`src/rtl/ifu.sv`:
```
// Instruction fetch unit: drives a req/gnt/rvalid instruction memory, buffers the
// returned words and presents {inst, inst_pc} to the decoder. Define IFU_MISALIGN_CHECK_EN
// to flag misaligned redirects with a sticky fetch_err instead of silently aligning them.
module ifu #(
    parameter int                   CPU_WIDTH  = 32,
    parameter logic [CPU_WIDTH-1:0] RESET_PC   = '0,
    parameter int                   FIFO_DEPTH = 2
) (
    input  logic                 clk,
    input  logic                 rst,
    output logic                 imem_req,
    output logic [CPU_WIDTH-1:0] imem_addr,
    input  logic                 imem_gnt,
    input  logic                 imem_rvalid,
    input  logic [CPU_WIDTH-1:0] imem_rdata,
    input  logic                 redirect,
    input  logic [CPU_WIDTH-1:0] redirect_pc,
    output logic                 inst_valid,
    output logic [CPU_WIDTH-1:0] inst,
    output logic [CPU_WIDTH-1:0] inst_pc,
    input  logic                 inst_ready,
    output logic                 fetch_err
);

    localparam int CW = $clog2(FIFO_DEPTH + 1) + 1;
    localparam int PW = (FIFO_DEPTH > 1) ? $clog2(FIFO_DEPTH) : 1;

    logic [CPU_WIDTH-1:0] fetch_pc_q, fetch_pc_d;
    logic [CPU_WIDTH-1:0] head_pc_q, head_pc_d;
    logic [CPU_WIDTH-1:0] fifo_q [FIFO_DEPTH];
    logic [CPU_WIDTH-1:0] fifo_d [FIFO_DEPTH];
    logic [PW-1:0]        rd_ptr_q, rd_ptr_d, wr_ptr_q, wr_ptr_d;
    logic [CW-1:0]        fifo_cnt_q, fifo_cnt_d;
    logic [CW-1:0]        live_cnt_q, live_cnt_d;
    logic [CW-1:0]        drop_cnt_q, drop_cnt_d;
    logic                 err_q, err_d;

    logic [CPU_WIDTH-1:0] redir_pc;
    logic                 misalign;
    logic                 halted;
    logic [CW+1:0]        in_use;
    logic                 gnt_fire, push, pop;

`ifdef IFU_MISALIGN_CHECK_EN
    assign redir_pc  = redirect_pc;
    assign misalign  = |redirect_pc[1:0];
    assign halted    = err_q;
    assign fetch_err = err_q && !rst;
`else
    logic unused_lowbits;
    assign unused_lowbits = ^{redirect_pc[1:0], err_q};
    assign redir_pc  = {redirect_pc[CPU_WIDTH-1:2], 2'b00};
    assign misalign  = 1'b0;
    assign halted    = 1'b0;
    assign fetch_err = 1'b0;
`endif

    function automatic logic [PW-1:0] ptr_inc(input logic [PW-1:0] p);
        return (p == PW'(FIFO_DEPTH - 1)) ? '0 : p + 1'b1;
    endfunction

    // Buffered plus in-flight words (kept or dropped) never exceed the FIFO size,
    // so every response that is kept is guaranteed a slot.
    assign in_use = (CW+2)'(fifo_cnt_q) + (CW+2)'(live_cnt_q) + (CW+2)'(drop_cnt_q);

    assign imem_req   = !rst && !redirect && !halted && (in_use < (CW+2)'(FIFO_DEPTH));
    assign imem_addr  = fetch_pc_q;
    assign inst_valid = !rst && !redirect && (fifo_cnt_q != '0);
    assign inst       = fifo_q[rd_ptr_q];
    assign inst_pc    = head_pc_q;

    assign gnt_fire = imem_req && imem_gnt;
    assign push     = imem_rvalid && (drop_cnt_q == '0);
    assign pop      = inst_valid && inst_ready;

    always_comb begin
        fetch_pc_d = fetch_pc_q;
        head_pc_d  = head_pc_q;
        fifo_d     = fifo_q;
        rd_ptr_d   = rd_ptr_q;
        wr_ptr_d   = wr_ptr_q;
        fifo_cnt_d = fifo_cnt_q + CW'(push) - CW'(pop);
        live_cnt_d = live_cnt_q + CW'(gnt_fire) - CW'(push);
        drop_cnt_d = drop_cnt_q;
        err_d      = err_q;

        if (gnt_fire) fetch_pc_d = fetch_pc_q + CPU_WIDTH'(4);
        if (imem_rvalid && !push) drop_cnt_d = drop_cnt_q - 1'b1;
        if (push) begin
            fifo_d[wr_ptr_q] = imem_rdata;
            wr_ptr_d         = ptr_inc(wr_ptr_q);
        end
        if (pop) begin
            head_pc_d = head_pc_q + CPU_WIDTH'(4);
            rd_ptr_d  = ptr_inc(rd_ptr_q);
        end

        // A response landing in the redirect cycle belongs to the old stream.
        if (redirect) begin
            fetch_pc_d = redir_pc;
            head_pc_d  = redir_pc;
            rd_ptr_d   = '0;
            wr_ptr_d   = '0;
            fifo_cnt_d = '0;
            drop_cnt_d = drop_cnt_q + live_cnt_q - CW'(imem_rvalid);
            live_cnt_d = '0;
            err_d      = misalign;
        end
    end

    always_ff @(posedge clk) begin
        if (rst) begin
            fetch_pc_q <= RESET_PC;
            head_pc_q  <= RESET_PC;
            rd_ptr_q   <= '0;
            wr_ptr_q   <= '0;
            fifo_cnt_q <= '0;
            live_cnt_q <= '0;
            drop_cnt_q <= '0;
            err_q      <= 1'b0;
        end else begin
            fetch_pc_q <= fetch_pc_d;
            head_pc_q  <= head_pc_d;
            rd_ptr_q   <= rd_ptr_d;
            wr_ptr_q   <= wr_ptr_d;
            fifo_cnt_q <= fifo_cnt_d;
            live_cnt_q <= live_cnt_d;
            drop_cnt_q <= drop_cnt_d;
            err_q      <= err_d;
        end
    end

    always_ff @(posedge clk) begin
        fifo_q <= fifo_d;
    end

endmodule
```
`config.mk`:
```
export PLATFORM = ihp-sg13g2
export DESIGN_NAME = ifu
export DESIGN_NICKNAME = d
export VERILOG_FILES = /design/src/rtl/ifu.sv
export SDC_FILE = /design/constraint.sdc
export NUM_CORES = 1
export LEC_CHECK = 0
export ABC_AREA = 1
export ABC_CLOCK_PERIOD_IN_PS = 3960
export BUFFER_PORTS_ARGS = -buffer_cell sg13g2_buf_2
export CORE_ASPECT_RATIO = 0.6
export CORE_MARGIN = 22
export CORE_UTILIZATION = 45
export CTS_BUF_LIST = sg13g2_buf_16
export DETAILED_ROUTE_END_ITERATION = 6
export PLACE_DENSITY = 0.74
export SLEW_MARGIN = 20
export SYNTH_ARGS = -nofsm -noshare
export SYNTH_HDL_FRONTEND = slang
export SYNTH_SLANG_ARGS = --single-unit
```
`constraint.sdc`:
```
create_clock -name clk -period 3.96 [get_ports clk]
set_input_delay 0.198 -clock clk [delete_from_list [all_inputs] [get_ports clk]]
set_output_delay 0.198 -clock clk [all_outputs]
set_load 0.1 [all_outputs]
```
Word-level counts from Yosys, hierarchy flattened

Index checks and enable logic that the tools add are counted.

Bitwise operators: 2
$add $sub $neg: 13
Multiplexer cells: 14
Order comparisons: 4
Reductions and logical operators: 17

Operators by type and width:

| operator                                                                     | number |
|---|---|
| 32-bit two-way mux                                                           | 8 |
| 32-bit by 3-bit adder with 32-bit output, second input constant              | 2 |
| 64-bit bitwise mux                                                           | 1 |
| 32-bit demux with 1-bit select                                               | 1 |
| 3-bit by 1-bit subtractor with 3-bit output                                  | 3 |
| 1-bit logical AND                                                            | 8 |
| 3-bit by 1-bit adder with 3-bit output                                       | 2 |
| 3-bit two-way mux                                                            | 2 |
| 2-bit nonzero test                                                           | 3 |
| 4-bit by 3-bit adder with 5-bit output                                       | 1 |
| 5-bit by 2-bit less-than comparator with 1-bit output, second input constant | 1 |
| 3-bit by 3-bit adder with 4-bit output                                       | 1 |
| 2-bit greater-or-equal comparator, second input constant                     | 2 |
| 1-bit NOT with 2-bit output                                                  | 2 |
| 3-bit adder                                                                  | 1 |
| 1-bit logical NOT                                                            | 3 |
| 3-bit logical NOT                                                            | 1 |
| 3-bit nonzero test                                                           | 1 |
| 3-bit by 1-bit subtractor with 3-bit output, second input constant           | 1 |
| 1-bit adder, second input constant                                           | 2 |
| 2-bit by 1-bit less-than comparator with 1-bit output, second input constant | 1 |
| 1-bit two-way mux                                                            | 2 |
| 2-bit OR reduction                                                           | 1 |

Register bits after elaboration: 139
Input port bits: 70
Logic and storage cells: 61

Longest topological paths before layout

Gate-level depths: netlist of run 1.

Depth after elaboration: 7
Gate-level depth with buffers: 16

Least setup slack after synthesis of run 1

OpenSTA, ideal clock, no wires.

Kind: input-to-reg
Start point: in redirect
End point: reg fetch_pc_q[12] (netlist: imem_addr[12])
Path slack: 0.974 ns
Stages: 10
Data required time: 3.834 ns
Path buffers: 3
Arrival time: 2.860 ns
Library setup time: 0.126 ns
Cell sequence: buf_1 nor2_1 nand3b_1 nor4_1 nand2_1 inv_1 buf_1 buf_1 nand3b_1 a21oi_1

Longest elaborated chain between the ends: 5
Elaborated cells between the ends (all ways): 6
Those cells by class: 1 x mux; 5 x reduce/logical

Ends and longest elaborated chain:

| element                        | RTL line | source |
|---|---|---|
| start, declared                | 16       | `input logic redirect,` |
| 1-bit logical NOT              | 66       | `assign imem_req = !rst && !redirect && !halted && (in_use < (CW+2)'(FIFO_DEPTH));` |
| 1-bit logical AND (2 in a row) | 66       |  |
| net imem_req                   | 11       | `output logic imem_req,` |
| 1-bit logical AND              | 72       | `assign gnt_fire = imem_req && imem_gnt;` |
| 2-bit nonzero test (no line)   | --       |  |
| end signal, assigned           | 122      | `fetch_pc_q <= fetch_pc_d;` |
| end, declared                  | 28       | `logic [CPU_WIDTH-1:0] fetch_pc_q, fetch_pc_d;` |

The timed path passes the listed nets, and every way through them passes these cells.
A chain may end at the register's enable or synchronous reset.

Worst setup path in the final report of run 1

Start point: reg head_pc_q[2] (netlist: inst_pc[2])
End point: reg head_pc_q[31] (netlist: inst_pc[31])

Longest elaborated chain between the ends: 3

Ends and longest elaborated chain:

| element                                  | RTL line | source |
|---|---|---|
| start, declared                          | 29       | `logic [CPU_WIDTH-1:0] head_pc_q, head_pc_d;` |
| start signal, assigned                   | 123      | `head_pc_q <= head_pc_d;` |
| 32-bit by 3-bit adder with 32-bit output | 94       | `head_pc_d = head_pc_q + CPU_WIDTH'(4);` |
| 32-bit two-way mux                       | 93       | `if (pop) begin` |
| 32-bit two-way mux                       | 99       | `if (redirect) begin` |

No other way between the ends. The select of a mux whose other input is x is not followed.

==> results.yml, run 1 <==
synth:
  yosysTopAreaCellShare_pct: 51.8
  ys_ff_latch: 135
  postSynthAreaPerCell_um2: 15.5
  synth_top_area_cell: "dfrbpq_1"
  yosys_warnings: 1
  yosys-top-cells-area: "dfrbpq_1, a21oi_1, nand2_1"
  ys_seq_area_share_pct: 51.8
  ys_types: 29
  syn_area_um2: 12800
  ys.flop_type: "dfrbpq_1"
  syn_inst: 823
sta:
  relSlewSlack_pct: 87.1
  rsz0062_at_grt: "false"
  fin_tns_setup_ns: 0
  setup_viol: 0
  worstMarginPinSlew_ns: 0.325
  drv_fanout: 1
  fin_crit_ns: 3.25
  max_freq_mhz: 307
  fin_crit_sh_pct: 82.1
  maxSlewViolCount: 0
  hold_violations: 0
  fin_hold_ws_ns: 0.103
  finClkSkew_ns: 0.00531
  fin_ws_ns: 0.707
finish:
  layout_commonest_cell: "buf_2"
  nets: 1249
  diodes: 0
  n_fill_cell: 1489
  final_cell_mix: "buf_2, dfrbpq_1, tiehi, a21oi_1, inv_1"
  area_delta_synth_final_pct: 37.2
  final_cells: 1184
  drive_gt1_share_pct: 19.2
run_status:
  violations: "fanout limit"
  status: "finished with violations"
floorplanning:
  die-width_um: 261
  fp.dieH_um: 174
  num_rows: 34
  tapCellCount: 0
  design.portCount: 169
  start_util_pct: 45.8
  coreArea_um2: 27900
  dieArea_um2: 45600
grt:
  grt_max_degree: 17
  grt_pass1_vias: 6601
  grt_pass1_wl_mm: 43.9
  grt_antenna_before_repair: 0
  grt_usage_pct: 8.16
  grt-ovfl-total: 0
clock_tree:
  htree_levels: 5
  cts_buffer_depth: 3
  cts.clk_slew.worst_paths_ns: 0.02
  clkLatencyLatePin_ns: 0.28
  holdBufCountCts: 0
  cts_buffers: 49
  postCtsResizedCells: 0
  postCtsSetupBuffers: 0
  cts_sinks: 135
  clock-root-buffer: "buf_16"
  cts_tree: "done"
place:
  placed_cells: 1128
  place.gp.congestion: 0.503
  dp_hpwl_mm: 22.5
  portBuffers: 161
  post-place-ws_ns: 0.752
setup_path:
  arrival_ns: 3.40
  criticalPathCategory: "flip-flop to flip-flop"
  worstPathMaxFanout: 5
  critPathCaptureType: "flip-flop"
  cp.required_ns: 4.10
  crit_path_frequent_cell: "nor3_2"
  worst_setup_path_start_kind: "flip-flop"
  slowest_delay_ns: 0.34
  cp_slowest_cell: "nand4_1"
  path_cells: "nand2_2, nor3_2, nand4_1, nor3_1, nand4_1, nor3_2, nand4_1, nor3_2, nand4_1, nor3_2, nand3_1, nor3_2, nand2_1, nand2_1, nand3_1, a21oi_1"
power_and_ir_drop:
  p_leak_nw: 761
  p_per_area_nw_per_um2: 343
  p_total_w: 0.00601
  ir_drop_v: 0.00655
route:
  firstDrtPassIters: 4
  routed_via_density: 5.42
  drc: 0
  vias: 6416
  wl_per_cell_um: 24.1
  drt_wl_total_mm: 28.6
  drtIter0Drc: 229
  ant_nets: 0
run:
  cap_violations: 0
min_path:
  hold_path.class: "primary input to flip-flop"
## registers in the layout (all words and copies together) (netlist names)
name        count
wr_ptr_q        1
rd_ptr_q        1
live_cnt_q      3
inst_pc        30
fifo_q         64
fifo_cnt_q      3
imem_addr      30
drop_cnt_q      3
## area by class of cell
| cell class | instances | area [um^2] | area share (%) |
|---|---|---|---|
| sequential | 135 | 6610 | 37.7 |
| multi-input combinational | 531 | 5190 | 29.6 |
| tie | 140 | 1020 | 5.80 |
| clock inverter | 7 | 38.1 | 0.217 |
| inverter | 104 | 568 | 3.24 |
| clock buffer | 49 | 2220 | 12.7 |
| timing repair buffer | 218 | 1870 | 10.7 |
## worst paths after layout
kind	startpoint	to	slack, ns	depth (start not counted)
max	inst_pc[2]	inst_pc[31]	0.71	16
min	imem_rdata[21]	fifo_q[21]	0.10	3
max reg2reg	inst_pc[2]	inst_pc[31]	0.71	16
min reg2reg	fifo_q[35]	fifo_q[35]	0.28	2
## cell usage after synthesis (all sizes together), types with 2 or more instances
master / instances
nor3: 19
nor2: 62
o21ai: 48
nand2b: 19
nand2: 93
buf: 51
a221oi: 3
a21oi: 119
a22oi: 41
xor2: 6
nand3b: 7
xnor2: 16
mux2: 32
nand4: 8
nand3: 48
inv: 104
and2: 4
a21o: 2
nor2b: 3
dfrbpq: 135
## routing by layer
metal   track usage [%]  up-vias  wire length, um
Metal1                -     3437                -
Metal2             20.2     2885            15700
Metal3             13.0       92            12200
Metal4            0.229        2              675
Metal5                0        -                7
## cell families after synthesis
family	synth area share, %
AOI/OAI and AO/OA	15.9
xor gates and xnor gates	2.50
buffers and inverters	7.47
DFF	51.8
muxes	4.55
other	0.114
and+or+nand+nor	17.6
## power by group
part | internal (W) | switching (W)
Clock | 0.00179 | 0.000603
Combinational | 0.000300 | 0.000881
Sequential | 0.00230 | 0.000124
## critical path, delay by kind of cell, from the launching register on
kind / cells / cell delay (ns)
AO/OA/AOI/OAI: 1 / 0.09
flip-flops: 1 / 0.23
AND/OR/NAND/NOR: 15 / 2.80
## through the flow
step           cell area [um^2]  utilization [%]
6_report                  17500             62.8
3_5_place_dp              15300             54.7
4_1_cts                   17500             62.8
5_1_grt                   17500             62.8
3_3_place_gp              15300             54.7
2_1_floorplan             13800                -
Note: power is estimated with default switching activity, not from simulation.
==> run 2, diff against run 1 <==
--- a/config.mk
+++ b/config.mk
@@ -6,7 +6,7 @@
 export NUM_CORES = 1
 export LEC_CHECK = 0
 export ABC_AREA = 1
-export ABC_CLOCK_PERIOD_IN_PS = 3960
+export ABC_CLOCK_PERIOD_IN_PS = 3360
 export BUFFER_PORTS_ARGS = -buffer_cell sg13g2_buf_2
 export CORE_ASPECT_RATIO = 0.6
 export CORE_MARGIN = 22
==> constraint.sdc (replaced) <==
create_clock -name clk -period 3.36 [get_ports clk]
set_input_delay 0.168 -clock clk [delete_from_list [all_inputs] [get_ports clk]]
set_output_delay 0.168 -clock clk [all_outputs]
set_load 0.1 [all_outputs]
==> results.yml, run 2 (same netlist as run 1, synthesis figures left out) <==
run_status:
  status: "finished with violations"
  violations: "fanout limit"
floorplanning:
  die-width_um: 261
  fp.dieH_um: 174
  tapCellCount: 0
  coreArea_um2: 27900
  dieArea_um2: 45600
  design.portCount: 169
  num_rows: 34
  start_util_pct: 45.8
setup_path:
  r2r-start: "imem_addr[2]"
  reg2reg_depth: 17
  criticalPathCategory: "flip-flop to flip-flop"
  critPathTopFamily: "simple AND/OR/NAND/NOR gates"
  cp_slowest_cell: "nand4_1"
  worstPathMaxFanout: 5
  slowest_delay_ns: 0.28
  worst_setup_path_start_kind: "flip-flop"
  cp.required_ns: 3.51
  critPathCaptureType: "flip-flop"
  rrSetupSlack_ns: 0.38
  r2r_end: "imem_addr[30]"
  path_cells: "nand2_2, nor3_2, nand4_1, nor3_2, nand4_1, nor3_2, nand4_1, nor3_2, nand4_1, buf_4, nor3_2, nand3_1, nor3_2, inv_1, nand2b_2, nand3_1, a21oi_2"
  arrival_ns: 3.13
  crit_path_frequent_cell: "nor3_2"
  path_buf_inv: 2
finish:
  drive_gt1_share_pct: 19.3
  area_delta_synth_final_pct: 37.6
  final_cell_mix: "buf_2, dfrbpq_1, tiehi, a21oi_1, inv_1"
  post-route-cell-area_um2: 17600
  nets: 1254
  diodes: 0
  largest_reg_flops: 64
  largest_register: "fifo_q"
  layout_commonest_cell: "buf_2"
sta:
  hold_violations: 0
  maxSlewViolCount: 0
  drv_fanout: 1
  fin_crit_sh_pct: 88.6
  fin_ws_ns: 0.384
  relSlewSlack_pct: 84.9
  fin_tns_setup_ns: 0
  worstMarginPinSlew_ns: 0.379
  finClkSkew_ns: 0.00772
  max_freq_mhz: 336
  fin_crit_ns: 2.98
  rsz0062_at_grt: "false"
  setup_viol: 0
  fin_hold_ws_ns: 0.0540
clock_tree:
  cts_tree: "done"
  cts_buffer_depth: 3
  cts_buffers: 49
  clock-root-buffer: "buf_16"
  clkLatencyLatePin_ns: 0.28
  cts_sinks: 135
  cts.clk_slew.worst_paths_ns: 0.02
  htree_levels: 5
grt:
  grt_pass1_wl_mm: 44.6
  grt_pass1_vias: 6683
  grt_usage_pct: 8.23
  grt-ovfl-total: 0
  grt_max_degree: 17
  grt_antenna_before_repair: 0
power_and_ir_drop:
  ir_drop_v: 0.00648
  p_per_area_nw_per_um2: 404
  p_leak_nw: 764
route:
  wl_per_cell_um: 24.0
  drc: 0
  drt_wl_total_mm: 28.5
  firstDrtPassIters: 4
  routed_via_density: 5.40
  drtIter0Drc: 216
  ant_nets: 0
  vias: 6422
place:
  placed_cell_area_um2: 15300
  post-place-ws_ns: 0.353
  portBuffers: 161
  place.gp.congestion: 0.505
  dp_hpwl_mm: 22.4
min_path:
  hold_depth: 2
  whs_endpoint: "drop_cnt_q[2]"
  hold_path.class: "primary input to flip-flop"
  hp-start: "rst"
run:
  cap_violations: 0
[run 2: layout make-up]
class,instances,area [um^2]
Sequential cell,135,6610
Inverter,104,568
Clock buffer,49,2220
Fill cell,1466,10300
Clock inverter,7,38.1
Tie cell,140,1020
Multi-Input combinational cell,531,5190
Timing Repair Buffer,223,1920
[run 2: repair_timing]
action	CTS	global route
hold buffers	0	0
setup buffers	0	4
endpoints found under the setup margin	0	4
resized for setup	0	0
[run 2: worst max-delay path by stage]
| stage | start | endpoint | slack, ns | cells past startpoint |
|---|---|---|---|---|
| 2_1_floorplan | redirect | imem_addr[12] | 0.40 | 10 |
| 3_3_place_gp | imem_addr[2] | imem_addr[30] | 0.46 | 16 |
| 3_5_place_dp | inst_pc[2] | inst_pc[31] | 0.35 | 16 |
| 4_1_cts | inst_pc[2] | inst_pc[31] | 0.31 | 16 |
| 5_1_grt | inst_pc[2] | inst_pc[31] | 0.002 | 17 |
| 6_report | imem_addr[2] | imem_addr[30] | 0.38 | 17 |
[run 2: power by group]
group | switching (W) | internal, W | total, W
registers | 0.000148 | 0.00272 | 0.00286
clock network | 0.000724 | 0.00212 | 0.00284
logic | 0.00105 | 0.000352 | 0.00140
total | 0.00192 | 0.00518 | 0.00710
[run 2: metal layers]
layer   part of all wire (%)  up-vias  routed length [um]  track usage (%)
Metal4                   1.0        0                 290                0
Metal3                    43       71               12200             13.1
Metal5                     0        -                   0                0
Metal2                    56     2897               16000             20.6
Metal1                     -     3454                   -                -
[run 2: stage by stage]
stage	cells	util (%)	power [W]
final	1189	63.0	0.00710
after global placement	1129	54.8	0.00424
after detailed placement	1129	54.8	0.00427
after floorplan	961	-	0.00394
after CTS	1185	62.9	0.00713
after global routing	1189	63.0	0.00733
[run 2: worst reg2reg max path, stage by stage (launching register included)]
cell and delay, ns:
dfrbpq_1 0.24, nand2_2 0.10, nor3_2 0.16, nand4_1 0.20
nor3_2 0.15, nand4_1 0.28, nor3_2 0.22, nand4_1 0.25
nor3_2 0.20, nand4_1 0.16, buf_4 0.12, nor3_2 0.12
nand3_1 0.21, nor3_2 0.17, inv_1 0.09, nand2b_2 0.04
nand3_1 0.08, a21oi_2 0.07
==> run 3, diff against run 2 <==
--- a/config.mk
+++ b/config.mk
@@ -5,7 +5,6 @@
 export SDC_FILE = /design/constraint.sdc
 export NUM_CORES = 1
 export LEC_CHECK = 0
-export ABC_AREA = 1
 export ABC_CLOCK_PERIOD_IN_PS = 3360
 export BUFFER_PORTS_ARGS = -buffer_cell sg13g2_buf_2
 export CORE_ASPECT_RATIO = 0.6
@@ -13,7 +12,7 @@
 export CORE_UTILIZATION = 45
 export CTS_BUF_LIST = sg13g2_buf_16
 export DETAILED_ROUTE_END_ITERATION = 6
-export PLACE_DENSITY = 0.74
+export PLACE_DENSITY = 0.73
 export SLEW_MARGIN = 20
 export SYNTH_ARGS = -nofsm -noshare
 export SYNTH_HDL_FRONTEND = slang
==> results.yml, run 3 <==
finish:
  diodes: 0
  area_delta_synth_final_pct: 33.5
  largest_register: "fifo_q"
  final-seq-area_um2: 6610
  n_fill_cell: 1559
  nets: 1157
  layout_commonest_cell: "buf_2"
  largest_reg_flops: 64
  drive_gt1_share_pct: 20.2
  multi_input_comb_area_um2: 6230
  final_cell_mix: "buf_2, dfrbpq_1, tiehi, mux2_1, a21oi_1"
  utilization_pct: 61.1
sta:
  max_freq_mhz: 535
  fin_tns_setup_ns: 0
  worstMarginPinSlew_ns: 0.508
  maxSlewViolCount: 0
  finClkSkew_ns: 0.00581
  setup_viol: 0
  hold_violations: 0
  fin_crit_sh_pct: 55.6
  relSlewSlack_pct: 79.8
  rsz0062_at_grt: "false"
  fin_ws_ns: 1.49
  fin_crit_ns: 1.87
  drv_fanout: 1
synth:
  syn_inst: 748
  ys_seq_area_share_pct: 48.8
  ys.flop_type: "dfrbpq_1"
  synth_top_area_cell: "dfrbpq_1"
  yosys-top-cells-area: "dfrbpq_1, mux2_1, a21oi_1"
  synth.most_common_cell: "dfrbpq_1"
  syn_area_um2: 13500
  yosys_warnings: 1
  ys_types: 36
  synth_common_cells: "dfrbpq_1, mux2_1, a21oi_1"
  ys_ff_latch: 135
  yosysTopAreaCellShare_pct: 48.8
  postSynthAreaPerCell_um2: 18.1
place:
  dp_hpwl_mm: 25.1
  post-place-ws_ns: 1.48
  portBuffers: 161
  place.gp.congestion: 0.539
floorplanning:
  num_rows: 35
  start_util_pct: 45.8
  coreArea_um2: 29600
  dieArea_um2: 47800
  tapCellCount: 0
  die-width_um: 268
  design.portCount: 169
  fp.dieH_um: 178
power_and_ir_drop:
  ir_drop_v: 0.00730
  combinationalPowerShare_pct: 18.4
  p_sw_share_pct: 25.2
  p_clk_share_pct: 41.0
  p_per_area_nw_per_um2: 382
  pwr-share-seq_pct: 40.6
  p_leak_nw: 840
  intPower_w: 0.00516
  p_switching_w: 0.00174
setup_path:
  path_buf_inv: 2
  path_cells: "nand2b_1, nor3_2, and2_1, buf_1, buf_1, mux2_1"
  reg2reg_depth: 6
  criticalPathCategory: "flip-flop to flip-flop"
  r2r-start: "drop_cnt_q[0]"
  cp.required_ns: 3.52
  rrSetupSlack_ns: 1.49
  slowest_delay_ns: 0.28
  cp_slowest_cell: "and2_1"
  worstPathMaxFanout: 8
  critPathTopFamily: "simple AND/OR/NAND/NOR gates"
  r2r_end: "fifo_q[22]"
  worst_setup_path_start_kind: "flip-flop"
  arrival_ns: 2.03
  crit_path_frequent_cell: "buf_1"
  critPathCaptureType: "flip-flop"
run_status:
  violations: "fanout limit"
  status: "finished with violations"
route:
  routed_via_density: 5.84
  ant_nets: 0
  vias: 6381
  drtIter0Drc: 320
  firstDrtPassIters: 4
  drt_wl_total_mm: 32.0
  drc: 0
  wl_per_cell_um: 29.3
run:
  cap_violations: 0
clock_tree:
  clkLatencyLatePin_ns: 0.28
  cts_buffer_depth: 3
  postCtsSetupBuffers: 0
  cts.clk_slew.worst_paths_ns: 0.02
  holdBufCountCts: 0
  cts_tree: "done"
  cts_sinks: 135
  cts_buffers: 49
  htree_levels: 5
  clock-root-buffer: "buf_16"
  postCtsResizedCells: 0
grt:
  grt_antenna_before_repair: 0
  grt_pass1_vias: 6715
  grt_pass1_wl_mm: 48.1
  grt_max_degree: 17
  grt_usage_pct: 8.74
  grt-ovfl-total: 0
min_path:
  hp-start: "redirect_pc[11]"
  whs_endpoint: "inst_pc[11]"
  hold_path.class: "primary input to flip-flop"
  hold_depth: 3
[run 3: cell type report]
cell class,instances,area share [%]
multi-input cells,526,34.4
flip-flops and latches,135,36.6
clock buffers,49,12.3
inverters,19,0.582
repair buffers,216,10.3
tie cells,140,5.62
clock inverters,7,0.211
[run 3: cells by family (layout without fill, tap and decap cells)]
group | after synthesis | after routing | share of synthesized area (%)
flip-flops | 135 | 135 | 48.8
AO/OA/AOI/OAI | 132 | 132 | 9.40
buffers and inverters | 85 | 291 | 5.09
other | 2 | 140 | 0.107
AND/OR/NAND/NOR | 248 | 248 | 18.0
multiplexers | 110 | 110 | 14.7
XOR/XNOR | 36 | 36 | 3.86
[run 3: how the worst max path moves through the flow]
stage | slack, ns | start | cells past startpoint | to
floorplan | 1.70 | inst_pc[9] | 7 | inst_pc[31]
global placement | 1.54 | drop_cnt_q[0] | 6 | fifo_q[27]
detailed placement | 1.48 | drop_cnt_q[0] | 6 | fifo_q[27]
CTS | 1.48 | drop_cnt_q[0] | 6 | fifo_q[27]
global route | 1.35 | drop_cnt_q[0] | 6 | fifo_q[27]
finish | 1.49 | drop_cnt_q[0] | 6 | fifo_q[22]
[run 3: power groups by stage]
stage | logic [W] | registers (W) | clock network (W)
3_5_place_dp | 0.00127 | 0.00282 | 0
5_1_grt | 0.00134 | 0.00284 | 0.00294
2_1_floorplan | 0.000890 | 0.00291 | 0
4_1_cts | 0.00128 | 0.00281 | 0.00286
6_report | 0.00127 | 0.00281 | 0.00283
3_3_place_gp | 0.00125 | 0.00281 | 0
[run 3: worst reg2reg max path, stage by stage, from the launching register on]
cell,delay [ns]
dfrbpq_1,0.22
nand2b_1,0.23
nor3_2,0.26
and2_1,0.28
buf_1,0.26
buf_1,0.27
mux2_1,0.22
[run 3: per-layer routing]
| metal | GRT usage [%] | vias up | wire length, um |
|---|---|---|---|
| Metal2 | 21.5 | 2889 | 16800 |
| Metal5 | 0 | - | 12 |
| Metal1 | - | 3337 | - |
| Metal3 | 14.3 | 151 | 14300 |
| Metal4 | 0.0746 | 4 | 819 |
[run 3: per-stage QoR]
step | total power (W) | cells | hold slack, ns | cell area (um^2)
finish | 0.00691 | 1092 | 0.0838 | 18100
global route | 0.00711 | 1092 | 0.0693 | 18100
CTS | 0.00694 | 1092 | 0.0547 | 18100
detailed placement | 0.00409 | 1036 | 0.309 | 15800
global placement | 0.00406 | 1036 | 0.308 | 15800
floorplan | 0.00380 | 886 | 0.264 | 14500
